===== src/rtl/seg7_scan_ctrl.sv =====
// seg7_scan_ctrl: 4-digit common-anode seven-segment scanner with blanking gaps and frame tick
module seg7_scan_ctrl #(
   parameter int SCAN_DIV  = 50000,
   parameter int BLANK_CYC = 16
) (
   input  logic       clk,
   input  logic       rst,
   input  logic       wr_en,
   input  logic [1:0] wr_addr,
   input  logic [3:0] wr_data,
   input  logic [3:0] blank_mask,
   output logic [6:0] digits,
   output logic [3:0] sel,
   output logic       frame_tick
);
   localparam int MX = (SCAN_DIV > BLANK_CYC) ? ((SCAN_DIV > 2) ? SCAN_DIV : 2)
                                              : ((BLANK_CYC > 2) ? BLANK_CYC : 2);
   localparam int CW = $clog2(MX);
   localparam logic [CW-1:0] SCAN_LAST  = CW'(SCAN_DIV - 1);
   localparam logic [CW-1:0] BLANK_LAST = CW'((BLANK_CYC == 0) ? 0 : BLANK_CYC - 1);
   localparam logic [6:0] SEG [16] = '{
      7'b1000000, 7'b1111001, 7'b0100100, 7'b0110000,
      7'b0011001, 7'b0010010, 7'b0000010, 7'b1111000,
      7'b0000000, 7'b0010000, 7'b0001000, 7'b0000011,
      7'b1000110, 7'b0100001, 7'b0000110, 7'b0001110
   };

   typedef enum logic {BLANK, DRIVE} state_t;

   state_t          state, nstate;
   logic [1:0]      idx, nidx;
   logic [CW-1:0]   cnt, ncnt;
   logic [3:0]      regs [4];
   logic [3:0]      nval;
   logic            last, on;

   // next scan position; outputs are registered from it so they line up with the state
   always_comb begin
      last   = (state == DRIVE) ? (cnt == SCAN_LAST) : (BLANK_CYC == 0 || cnt == BLANK_LAST);
      nstate = last ? ((state == BLANK || BLANK_CYC == 0) ? DRIVE : BLANK) : state;
      nidx   = (last && state == DRIVE) ? idx + 2'd1 : idx;
      ncnt   = last ? '0 : cnt + 1'b1;
      nval   = (wr_en && wr_addr == nidx) ? wr_data : regs[nidx];
      on     = nstate == DRIVE && !blank_mask[nidx];
   end

   // digit register file; a write bypasses into the display path above so it is never lost
   always_ff @(posedge clk) begin
      if (rst) regs <= '{default: '0};
      else if (wr_en) regs[wr_addr] <= wr_data;
   end

   // scan state machine with registered outputs
   always_ff @(posedge clk) begin
      if (rst) begin
         state      <= BLANK;
         idx        <= '0;
         cnt        <= '0;
         sel        <= 4'hf;
         digits     <= 7'h7f;
         frame_tick <= 1'b0;
      end else begin
         state      <= nstate;
         idx        <= nidx;
         cnt        <= ncnt;
         sel        <= on ? ~(4'b1 << nidx) : 4'hf;
         digits     <= on ? SEG[nval] : 7'h7f;
         frame_tick <= state == DRIVE && last && idx == 2'd3;
      end
   end
endmodule


===== config.mk =====
export PLATFORM = ihp-sg13g2
export DESIGN_NAME = seg7_scan_ctrl
export DESIGN_NICKNAME = d
export VERILOG_FILES = /design/src/rtl/seg7_scan_ctrl.sv
export SDC_FILE = /design/constraint.sdc
export NUM_CORES = 1
export LEC_CHECK = 0
export BUFFER_PORTS_ARGS = -buffer_cell sg13g2_buf_2
export CAP_MARGIN = 10
export CORE_ASPECT_RATIO = 0.7
export CORE_UTILIZATION = 45
export CTS_CLUSTER_DIAMETER = 150
export DETAILED_ROUTE_END_ITERATION = 16
export PLACE_DENSITY_LB_ADDON = 0.12
export SYNTH_ARGS = -nofsm -noshare
export SYNTH_HDL_FRONTEND = slang
export SYNTH_SLANG_ARGS = --single-unit

===== constraint.sdc =====
create_clock -name clk -period 2.23 [get_ports clk]
set_clock_uncertainty 0.15 [all_clocks]
set_input_delay 0.446 -clock clk [delete_from_list [all_inputs] [get_ports clk]]
set_output_delay 0.446 -clock clk [all_outputs]
set_load 0.01 [all_outputs]

==> results of run 1 <==
cells by family after synthesis:
logic type	Yosys count
AND/OR/NAND/NOR	124
AO/OA/AOI/OAI	47
flip-flops	47
buffers and inverters	23
XOR/XNOR	19
multiplexers	11
other	1
power groups by stage:
stage	logic [W]	registers, W	clock network [W]
2_1_floorplan	0.0000628	0.00114	0
3_3_place_gp	0.0000797	0.00114	0
3_5_place_dp	0.0000811	0.00114	0
4_1_cts	0.0000815	0.00113	0.000345
5_1_grt	0.0000934	0.00113	0.000377
6_report	0.0000831	0.00113	0.000331
critical path, delay by kind of cell (launching register included):
kind | cells | cell delay, ns
multiplexers | 1 | 0.25
buffers and inverters | 1 | 0.16
flip-flops | 1 | 0.23
AO/OA/AOI/OAI | 4 | 0.52
AND/OR/NAND/NOR | 4 | 0.61
metal layers:
metal,global-route usage,share of wire,vias to the layer above
Metal2,0.1273,0.48,816
Metal4,0,0.015,0
Metal3,0.1026,0.50,18
Metal1,-,-,1085
Metal5,0,0,-
repair_timing:
action,CTS,global route
setup endpoints to repair,0,3
hold buffers,0,0
setup buffers,0,8
layout make-up:
class | instances | area, sq um | area share
clock buffers | 9 | 130.6 | 0.02502
clock inverters | 1 | 5.443 | 0.001042
inverters | 9 | 48.99 | 0.009382
multi-input cells | 201 | 2021 | 0.3871
flip-flops and latches | 47 | 2302 | 0.4409
tie cells | 47 | 341.1 | 0.06532
repair buffers | 45 | 372.0 | 0.07123
cell usage in the layout (no fill, tap or decap), types with 9 or more instances in the layout:
cell / instances
a21oi_1: 24
buf_1: 20
buf_2: 25
buf_4: 9
dfrbpq_1: 47
inv_1: 10
mux2_1: 10
nand2_1: 32
nand3_1: 12
nor2_1: 29
o21ai_1: 12
tiehi: 47
xnor2_1: 10
xor2_1: 9
registers in the layout, summed over array words and instances (netlist names):
register,cells
idx,2
cnt,16
regs,16
sel,4
digits,7
frame_tick,1
state,1
worst paths after layout:
check                           startpoint        end  slack [ns]  cells after the start
worst max-delay path                cnt[0]  digits[5]        0.17                     10
worst min-delay path              regs[10]   regs[10]        0.16                      2
worst min register to register    regs[10]   regs[10]        0.16                      2
worst max register to register      cnt[0]  digits[5]        0.17                     10
through the flow:
stage / power, W / utilization / setup WS [ns] / instances / hold WS [ns]
3_5_place_dp: 0.001226 / 0.5297 / 0.05961 / 341 / 0.1448
6_report: 0.001544 / 0.5504 / 0.1725 / 359 / 0.1578
5_1_grt: 0.001600 / 0.5504 / 0.01495 / 359 / 0.1811
2_1_floorplan: 0.001206 / - / 0.3860 / 318 / 0.1275
4_1_cts: 0.001556 / 0.5441 / 0.1243 / 351 / 0.1575
3_3_place_gp: 0.001224 / 0.5297 / 0.1406 / 341 / 0.1393
==> results.md, run 1 <==
- Status: finished, final reports clean
- First-pass DRT Iterations: 4
- Fin crit share: 0.9226
- Rows: 21
- Switching power: roughly 0.00024 W
- DR DRC count: 0
- Switching fraction of total power: 0.1535
- CTS H-Tree Depth: 3
- CP max FO: 7
- Initial Util: 0.4777
- Worst path cell trace: nand4_1 -> or3_2 -> nor2_2 -> mux2_2 -> a22oi_1 -> a21o_1 -> buf_1 -> a21oi_1 -> o21ai_1 -> nand3_1
- Synth Instances: 272
- Final Hold Vio Count: 0
- Power Density: 295.7 nW/um^2
- WL Metal3: ~3700 microns
- Final WL: 7278 microns
- Combinational cell fraction of total power: 0.054
- Crit path kind: register to register
- Leak pwr: 284.0 nW
- Setup violation total in the final timing report: 0
- Clk sink count: 47
- Core area: 9488 sq um
- Multiplexer area fraction after synthesis: 0.04444
- Worst EP required: 2.18 ns
- Unique masters post-synth: 34
- Largest family of logic cells by synthesized area: simple AND/OR/NAND/NOR gates
- Max-cap viol count: 0
- Metal4 WL: 106 microns
- Initial antenna violation count: 0
- Normalized max-slew margin: 0.8200
- Top cells by count, synth: dfrbpq_1, nand2_1, nor2_1
- Nets: 373
- Synthesized area per cell: 16.66 sq um
- Ratio of cells with drive above 1 in the final layout: 0.1086
- Vias per cell: 5.345
- Final HPWL DP: about 5600 microns
- WL/cell: 20.27 microns
- Fraction of post-synthesis cell area in the top cell type by area: 0.5080
- Clock Path Buffers: 2
- Die Span Y: about 120 microns
- CP peak stage delay: 0.25 ns
- Die extent in x: 155.0 microns
- Cell Int Power: 0.001307 W
- Synth Warn #: 1
- Root buf cell: buf_4
- Seq pwr share: 0.732
- Arr. time, crit path: 2.01 ns
- Ports: 25
- Worst slew pin tran: 0.4514 ns
- Post-route minimum period: 2.057 ns
- N_diodes: 0
- Worst VDD drop: a little under 0.003 V
- Placer Congestion: ~0.45
- Synthesized flop and latch total: between 40 and 50
- Final slew viol count: 0
- Post-synthesis simple-gate area fraction: 0.2390
- Clock power frac: 0.214
- Port bufs: 24
- Area leader, netlist: dfrbpq_1
- CP startpoint kind: register
- Vias in the first global route: 1943
- RSZ-0062 raised after global routing: no
- Clock transition at path regs: 0.05 ns
- Compound-cell area share of the yosys netlist: 0.1017
- N_taps: 0
- Cell with the most instances after synthesis: dfrbpq_1
- DRT Metal2 WL: 3515 microns
- Mapped cell area: 4532 sq um
- Post-route ant nets: 0
- Sequential area share after synthesis: 0.5080
- Max-fanout violation count: 0
- First-pass GRT wire length: 11660 microns
- Critical-path top delay cell: or3_2
- Synth area leaders: dfrbpq_1, nand2_1, a21oi_1
- Filler instances: 541
- Starting DRT DRC Count: 58
- Gates resized, CTS repair: 0
- Fmax: 486.0 MHz
- Synth-to-Final Area Change: 15.21%
- Crit end category: register
- Num CTS Buffers: 9
- Area share of xor/xnor cells in the synthesized design: 0.06085
- Setup TNS: 0 ns
- GR Overflow Total: 0
- DR vias: 1919
- DP Area: roughly 5000 sq um
- Gr usage total: 0.05683
- Largest net degree at the start of global routing: 9
- Clock tree from TritonCTS: done
- Synth Flop Type: dfrbpq_1
- Finished Cell Area: 5222 sq um
- DIE AREA: about 18000 sq um
- Clk Latency, worst-skew pair: 0.23 ns
- HP Class: register to register
Power figures use the tool's default switching activity.
==> run 2: changes to the inputs <==
--- a/config.mk
+++ b/config.mk
@@ -8,7 +8,7 @@
 export BUFFER_PORTS_ARGS = -buffer_cell sg13g2_buf_2
 export CAP_MARGIN = 10
 export CORE_ASPECT_RATIO = 0.7
-export CORE_UTILIZATION = 45
+export CORE_UTILIZATION = 59
 export CTS_CLUSTER_DIAMETER = 150
 export DETAILED_ROUTE_END_ITERATION = 16
 export PLACE_DENSITY_LB_ADDON = 0.12
==> results.md, run 2 (synthesized netlist as in run 1, its figures left out) <==
- Gr usage total: 0.06618 (+0.009352)
- Worst slew pin tran: 0.4757 ns (+0.02425 ns)
- First-pass DRT Iterations: 4 (unchanged)
- Clk Latency, worst-skew pair: 0.23 ns (about the same)
- Clock power frac: 0.210 (-0.004)
- Clock Path Buffers: 2 (unchanged)
- Status: finished, final reports clean
- Setup violation total in the final timing report: 0 (unchanged)
- N_diodes: 0 (unchanged)
- # hold bufs at CTS: 0 (unchanged)
- Hold path depth: 2 (unchanged)
- GR Overflow Total: 0 (unchanged)
- Post-route insts no fill: 349 (-2.8%)
- Seq pwr share: 0.737 (+0.005)
- Hold Path End: regs[0]
- Crit path kind: register to register
- Worst EP required: 2.20 ns (+0.02 ns)
- CTS H-Tree Depth: 3 (unchanged)
- Final slew viol count: 0 (unchanged)
- N_taps: 0 (unchanged)
- Starting DRT DRC Count: 100 (+72%)
- Crit end category: register
- Ports: 25 (unchanged)
- Reg-to-reg slack, setup: 0.18 ns (about the same)
- Critical-path top delay cell: xor2_1
- Die Span Y: 108.3 microns (-8.9%)
- CP peak stage delay: 0.31 ns (+0.06 ns)
- Switching power: 0.0002285 W (-3.6%)
- Vias in the first global route: 1983 (+2.1%)
- Fin crit share: 0.9209 (-0.001779)
- Setup TNS: 0 ns (unchanged)
- DR vias: 1908 (-0.57%)
- DP Area: 5011 sq um (-0.29%)
- RSZ-0062 raised after global routing: no
- Hold path start: regs[0]
- Core area: 7481 sq um (-21%)
- Initial antenna violation count: 0 (unchanged)
- Regs by FF count: cnt: 16 flops, regs: 16 flops, digits: 7 flops
- Layout Utilization: 0.6891 (+0.1387)
- Post-route minimum period: 2.054 ns (-0.003968 ns)
- Placer Congestion: 0.4525 (-0.46%)
- Placed cell count: 339 (-0.59%)
- Final Power: 0.001535 W (-0.58%)
- Largest net degree at the start of global routing: 9 (unchanged)
- CP top delay family: simple AND/OR/NAND/NOR gates
- Arr. time, crit path: 2.02 ns (about the same)
- Clock transition at path regs: 0.05 ns (about the same)
- Filler instances: 381 (-30%)
- Clk sink count: 47 (unchanged)
- Gates resized, CTS repair: 0 (unchanged)
- Post-CTS Setup Inserts: 0 (unchanged)
- Worst Path Buf+Inv: 0 (-1)
- Cells on worst reg2reg path: 9 (-1)
- Final WL: 6749 microns (-7.3%)
- WL/cell: 19.34 microns (-4.6%)
- DR DRC count: 0 (unchanged)
- Max-fanout violation count: 0 (unchanged)
- Normalized max-slew margin: 0.8103 (-0.009670)
- Synth-to-Final Area Change: 13.73%
- Rows: 19 (-9.5%)
- Root buf cell: buf_4
- Vias per cell: 5.467 (+2.3%)
- Worst VDD drop: 0.002686 V (-9.9%)
- Final HPWL DP: 5239 microns (-5.8%)
- Num CTS Buffers: 9 (unchanged)
- Port bufs: 24 (unchanged)
- Clock tree from TritonCTS: done
- HP Class: register to register
- Switching fraction of total power: 0.1489 (-0.004653)
- Leak pwr: 164.2 nW (-42%)
- First-pass GRT wire length: 11280 microns (-3.3%)
- Combinational cell fraction of total power: 0.053 (about the same)
- CP startpoint kind: register
- Nets: 363 (-2.7%)
- Finished Cell Area: 5155 sq um (-1.3%)
- Cell Int Power: 0.001307 W (about the same)
- CP max FO: 7 (unchanged)
- Fmax: 487.0 MHz (+0.19%)
- Reg2reg end: digits[0]
- Worst r2r src: cnt[8]
- Power Density: 297.8 nW/um^2 (+0.71%)
- Worst path cell trace: and4_1 -> nand3_1 -> nor2_2 -> xor2_1 -> a22oi_1 -> a21o_1 -> or2_1 -> or3_1 -> nand3b_1
- Final Hold Vio Count: 0 (unchanged)
- Die extent in x: 139.8 microns (-9.8%)
- Initial Util: 0.6059 (+0.1281)
- Most frequent cells in the layout: dfrbpq_1, tiehi, nand2_1, nor2_1
- Post-route ant nets: 0 (unchanged)
- DIE AREA: 15140 sq um (-18%)
- Ratio of cells with drive above 1 in the final layout: 0.1117 (+0.003113)
- Max-cap viol count: 0 (unchanged)
==> run 2: layer usage <==
layer   vias up  routed length [microns]  global-route usage
Metal5        -                       14                   0
Metal4        3                      151                   0
Metal3       28                     3243              0.1136
Metal2      813                     3339              0.1556
Metal1     1064                        -                   -
==> run 2: how the worst max path moves through the flow <==
| stage | start | to | slack [ns] | cells after the start |
|---|---|---|---|---|
| 2_1_floorplan | cnt[0] | digits[0] | 0.39 | 10 |
| 3_3_place_gp | wr_addr[1] | digits[5] | 0.20 | 12 |
| 3_5_place_dp | wr_addr[1] | digits[5] | 0.15 | 11 |
| 4_1_cts | cnt[0] | digits[5] | 0.16 | 12 |
| 5_1_grt | cnt[8] | digits[5] | 0.02 | 10 |
| 6_report | cnt[8] | digits[0] | 0.18 | 9 |
==> run 2: worst reg2reg max path: stages (launching register included) <==
cell	delay, ns
dfrbpq_1	0.23
and4_1	0.21
nand3_1	0.17
nor2_2	0.16
xor2_1	0.32
a22oi_1	0.17
a21o_1	0.21
or2_1	0.14
or3_1	0.14
nand3b_1	0.04
==> run 2: area by class of cell <==
class / count / area (sq um) / share of cell area
clock buffer: 9 / 130.6 / 0.02534
clock inverter: 1 / 5.443 / 0.001056
inverter: 9 / 48.99 / 0.009504
multi-input combinational: 201 / 2029 / 0.3935
sequential: 47 / 2302 / 0.4467
tie: 47 / 341.1 / 0.06617
timing repair buffer: 35 / 297.6 / 0.05773
==> run 2: power groups by stage <==
stage          logic [W]  clock network (W)  registers [W]
6_report       0.0000817           0.000323        0.00113
5_1_grt        0.0000929           0.000371        0.00113
4_1_cts        0.0000799           0.000335        0.00113
3_5_place_dp   0.0000795                  0        0.00114
3_3_place_gp   0.0000785                  0        0.00114
2_1_floorplan  0.0000628                  0        0.00114
==> run 2: through the flow <==
step           setup slack (ns)  hold slack (ns)
5_1_grt                 0.02128           0.1692
6_report                 0.1765           0.1558
3_5_place_dp             0.1483           0.1461
3_3_place_gp             0.1962           0.1383
4_1_cts                  0.1566           0.1575
2_1_floorplan            0.3860           0.1275
==> run 3: changes to the inputs <==
==> constraint.sdc (replaced) <==
create_clock -name clk -period 2.23 [get_ports clk]
set_clock_uncertainty 0.15 [all_clocks]
set_input_delay 0.3345 -clock clk [delete_from_list [all_inputs] [get_ports clk]]
set_output_delay 0.3345 -clock clk [all_outputs]
set_load 0.01 [all_outputs]
==> results.md, run 3 (synthesized netlist as in run 1, its figures left out) <==
- Most used cell, CP: nand3_1
- Clk Latency, worst-skew pair: 0.23 ns (about the same)
- Status: finished, final reports clean
- Initial Util: 0.6059 (unchanged)
- Core area: 7481 sq um (unchanged)
- Filler instances: 378 (-0.79%)
- DR vias: 1938 (+1.6%)
- Worst VDD drop: 0.002477 V (-7.8%)
- Vias per cell: 5.506 (+0.71%)
- Vias in the first global route: 1971 (-0.61%)
- CP peak stage delay: 0.25 ns (-0.06 ns)
- Final HPWL DP: 5291 microns (+1.0%)
- Max-cap viol count: 0 (unchanged)
- Post-route ant nets: 0 (unchanged)
- Crit path kind: register to register
- CP max FO: 8 (+1)
- Setup WS pre-CTS: 0.1330 ns (-0.01539 ns)
- Final slew viol count: 0 (unchanged)
- Most frequent cells in the layout: dfrbpq_1, tiehi, nand2_1, nor2_1, buf_2
- Arr. time, crit path: 2.00 ns (-0.02 ns)
- Leak pwr: 163.7 nW (-0.36%)
- Worst setup slack after layout: 0.1969 ns (+0.02047 ns)
- Nets: 366 (+0.83%)
- Starting DRT DRC Count: 73 (-27%)
- N_taps: 0 (unchanged)
- Worst EP required: 2.19 ns (about the same)
- Gates resized, CTS repair: 0 (unchanged)
- GR Overflow Total: 0 (unchanged)
- Num CTS Buffers: 9 (unchanged)
- Fin crit share: 0.9117 (-0.009181)
- DIE AREA: 15140 sq um (unchanged)
- Ports: 25 (unchanged)
- CP startpoint kind: register
- Clk sink count: 47 (unchanged)
- Post-route minimum period: 2.033 ns (-0.02047 ns)
- Placed cell count: 338 (-0.29%)
- N_diodes: 0 (unchanged)
- Layout Utilization: 0.6922 (+0.003153)
- Setup TNS: 0 ns (unchanged)
- Regs by FF count: cnt: 16 flops, regs: 16 flops, digits: 7 flops
- Finished Cell Area: 5178 sq um (+0.46%)
- Setup violation total in the final timing report: 0 (unchanged)
- Max-fanout violation count: 0 (unchanged)
- Power Density: 297.9 nW/um^2 (about the same)
- Gr usage total: 0.06539 (-0.0007942)
- Post-route insts no fill: 352 (+0.86%)
- DR DRC count: 0 (unchanged)
- First-pass DRT Iterations: 4 (unchanged)
- Synth-to-Final Area Change: 14.25%
- Clock Path Buffers: 2 (unchanged)
- Clock tree from TritonCTS: done
- Crit end category: register
- Worst slew pin tran: 0.4626 ns (-0.01307 ns)
- Initial antenna violation count: 0 (unchanged)
- Die Span Y: 108.3 microns (unchanged)
- Rows: 19 (unchanged)
- Port bufs: 24 (unchanged)
- DP Area: 5004 sq um (-0.14%)
- CTS H-Tree Depth: 3 (unchanged)
- First-pass GRT wire length: 11290 microns (about the same)
- Worst path cell trace: and4_1 -> nand3_1 -> nor2_2 -> mux2_2 -> a22oi_1 -> a21o_1 -> buf_1 -> a21oi_1 -> o21ai_1 -> nand3_1
- Root buf cell: buf_4
- Clock transition at path regs: 0.05 ns (about the same)
- Die extent in x: 139.8 microns (unchanged)
- Normalized max-slew margin: 0.8155 (+0.005214)
- RSZ-0062 raised after global routing: no
- WL/cell: 19.45 microns (+0.59%)
- HP Class: input port to register
- Final WL: 6847 microns (+1.5%)
- Critical-path top delay cell: mux2_2
- Ratio of cells with drive above 1 in the final layout: 0.1136 (+0.001889)
- Fmax: 491.9 MHz (+1.0%)
- Placer Congestion: 0.4521 (about the same)
- Largest net degree at the start of global routing: 9 (unchanged)
- Final Hold Vio Count: 0 (unchanged)
## run 3: area by class of cell
class	count	area [sq um]	share of cell area
clock inverters	1	5.443	0.001051
flip-flops and latches	47	2302	0.4446
repair buffers	38	328.4	0.06342
tie cells	47	341.1	0.06587
multi-input cells	201	2021	0.3903
inverters	9	48.99	0.009460
clock buffers	9	130.6	0.02523
## run 3: final timing paths
kind          endpoint  slack [ns]    start  cells past startpoint
max          digits[5]        0.20   cnt[8]                     10
min             idx[0]        0.13      rst                      2
max reg2reg  digits[5]        0.20   cnt[8]                     10
min reg2reg    regs[0]        0.16  regs[0]                      2
## run 3: per-stage QoR
stage / power [W] / hold WS [ns]
6_report: 0.001543 / 0.1251
5_1_grt: 0.001596 / 0.1149
4_1_cts: 0.001547 / 0.1202
3_5_place_dp: 0.001225 / 0.1455
3_3_place_gp: 0.001223 / 0.1376
2_1_floorplan: 0.001206 / 0.1275
## run 3: repair_timing
item,in CTS,in global routing
hold buffers,0,0
endpoints found under the setup margin,0,6
setup buffers,0,4
## run 3: metal layers
layer | vias up | GRT usage | wire length [microns]
Metal3 | 20 | 0.1129 | 3356
Metal2 | 853 | 0.1528 | 3402
Metal1 | 1065 | - | -
Metal5 | - | 0 | 0
Metal4 | 0 | 0 | 87
## run 3: critical path: cells and delay by family, from the launching register on
kind | cells | cell delay (ns)
AOI/OAI and AO/OA | 4 | 0.52
buffers and inverters | 1 | 0.15
DFF | 1 | 0.23
muxes | 1 | 0.25
and+or+nand+nor | 4 | 0.62
## run 3: report_power, final
| group | total [W] | switching, W | internal, W |
|---|---|---|---|
| Clock | 0.000329 | 0.000179 | 0.000150 |
| Combinational | 0.0000833 | 0.0000505 | 0.0000328 |
| Sequential | 0.00113 | 0.00000578 | 0.00112 |
| Total | 0.00154 | 0.000236 | 0.00131 |
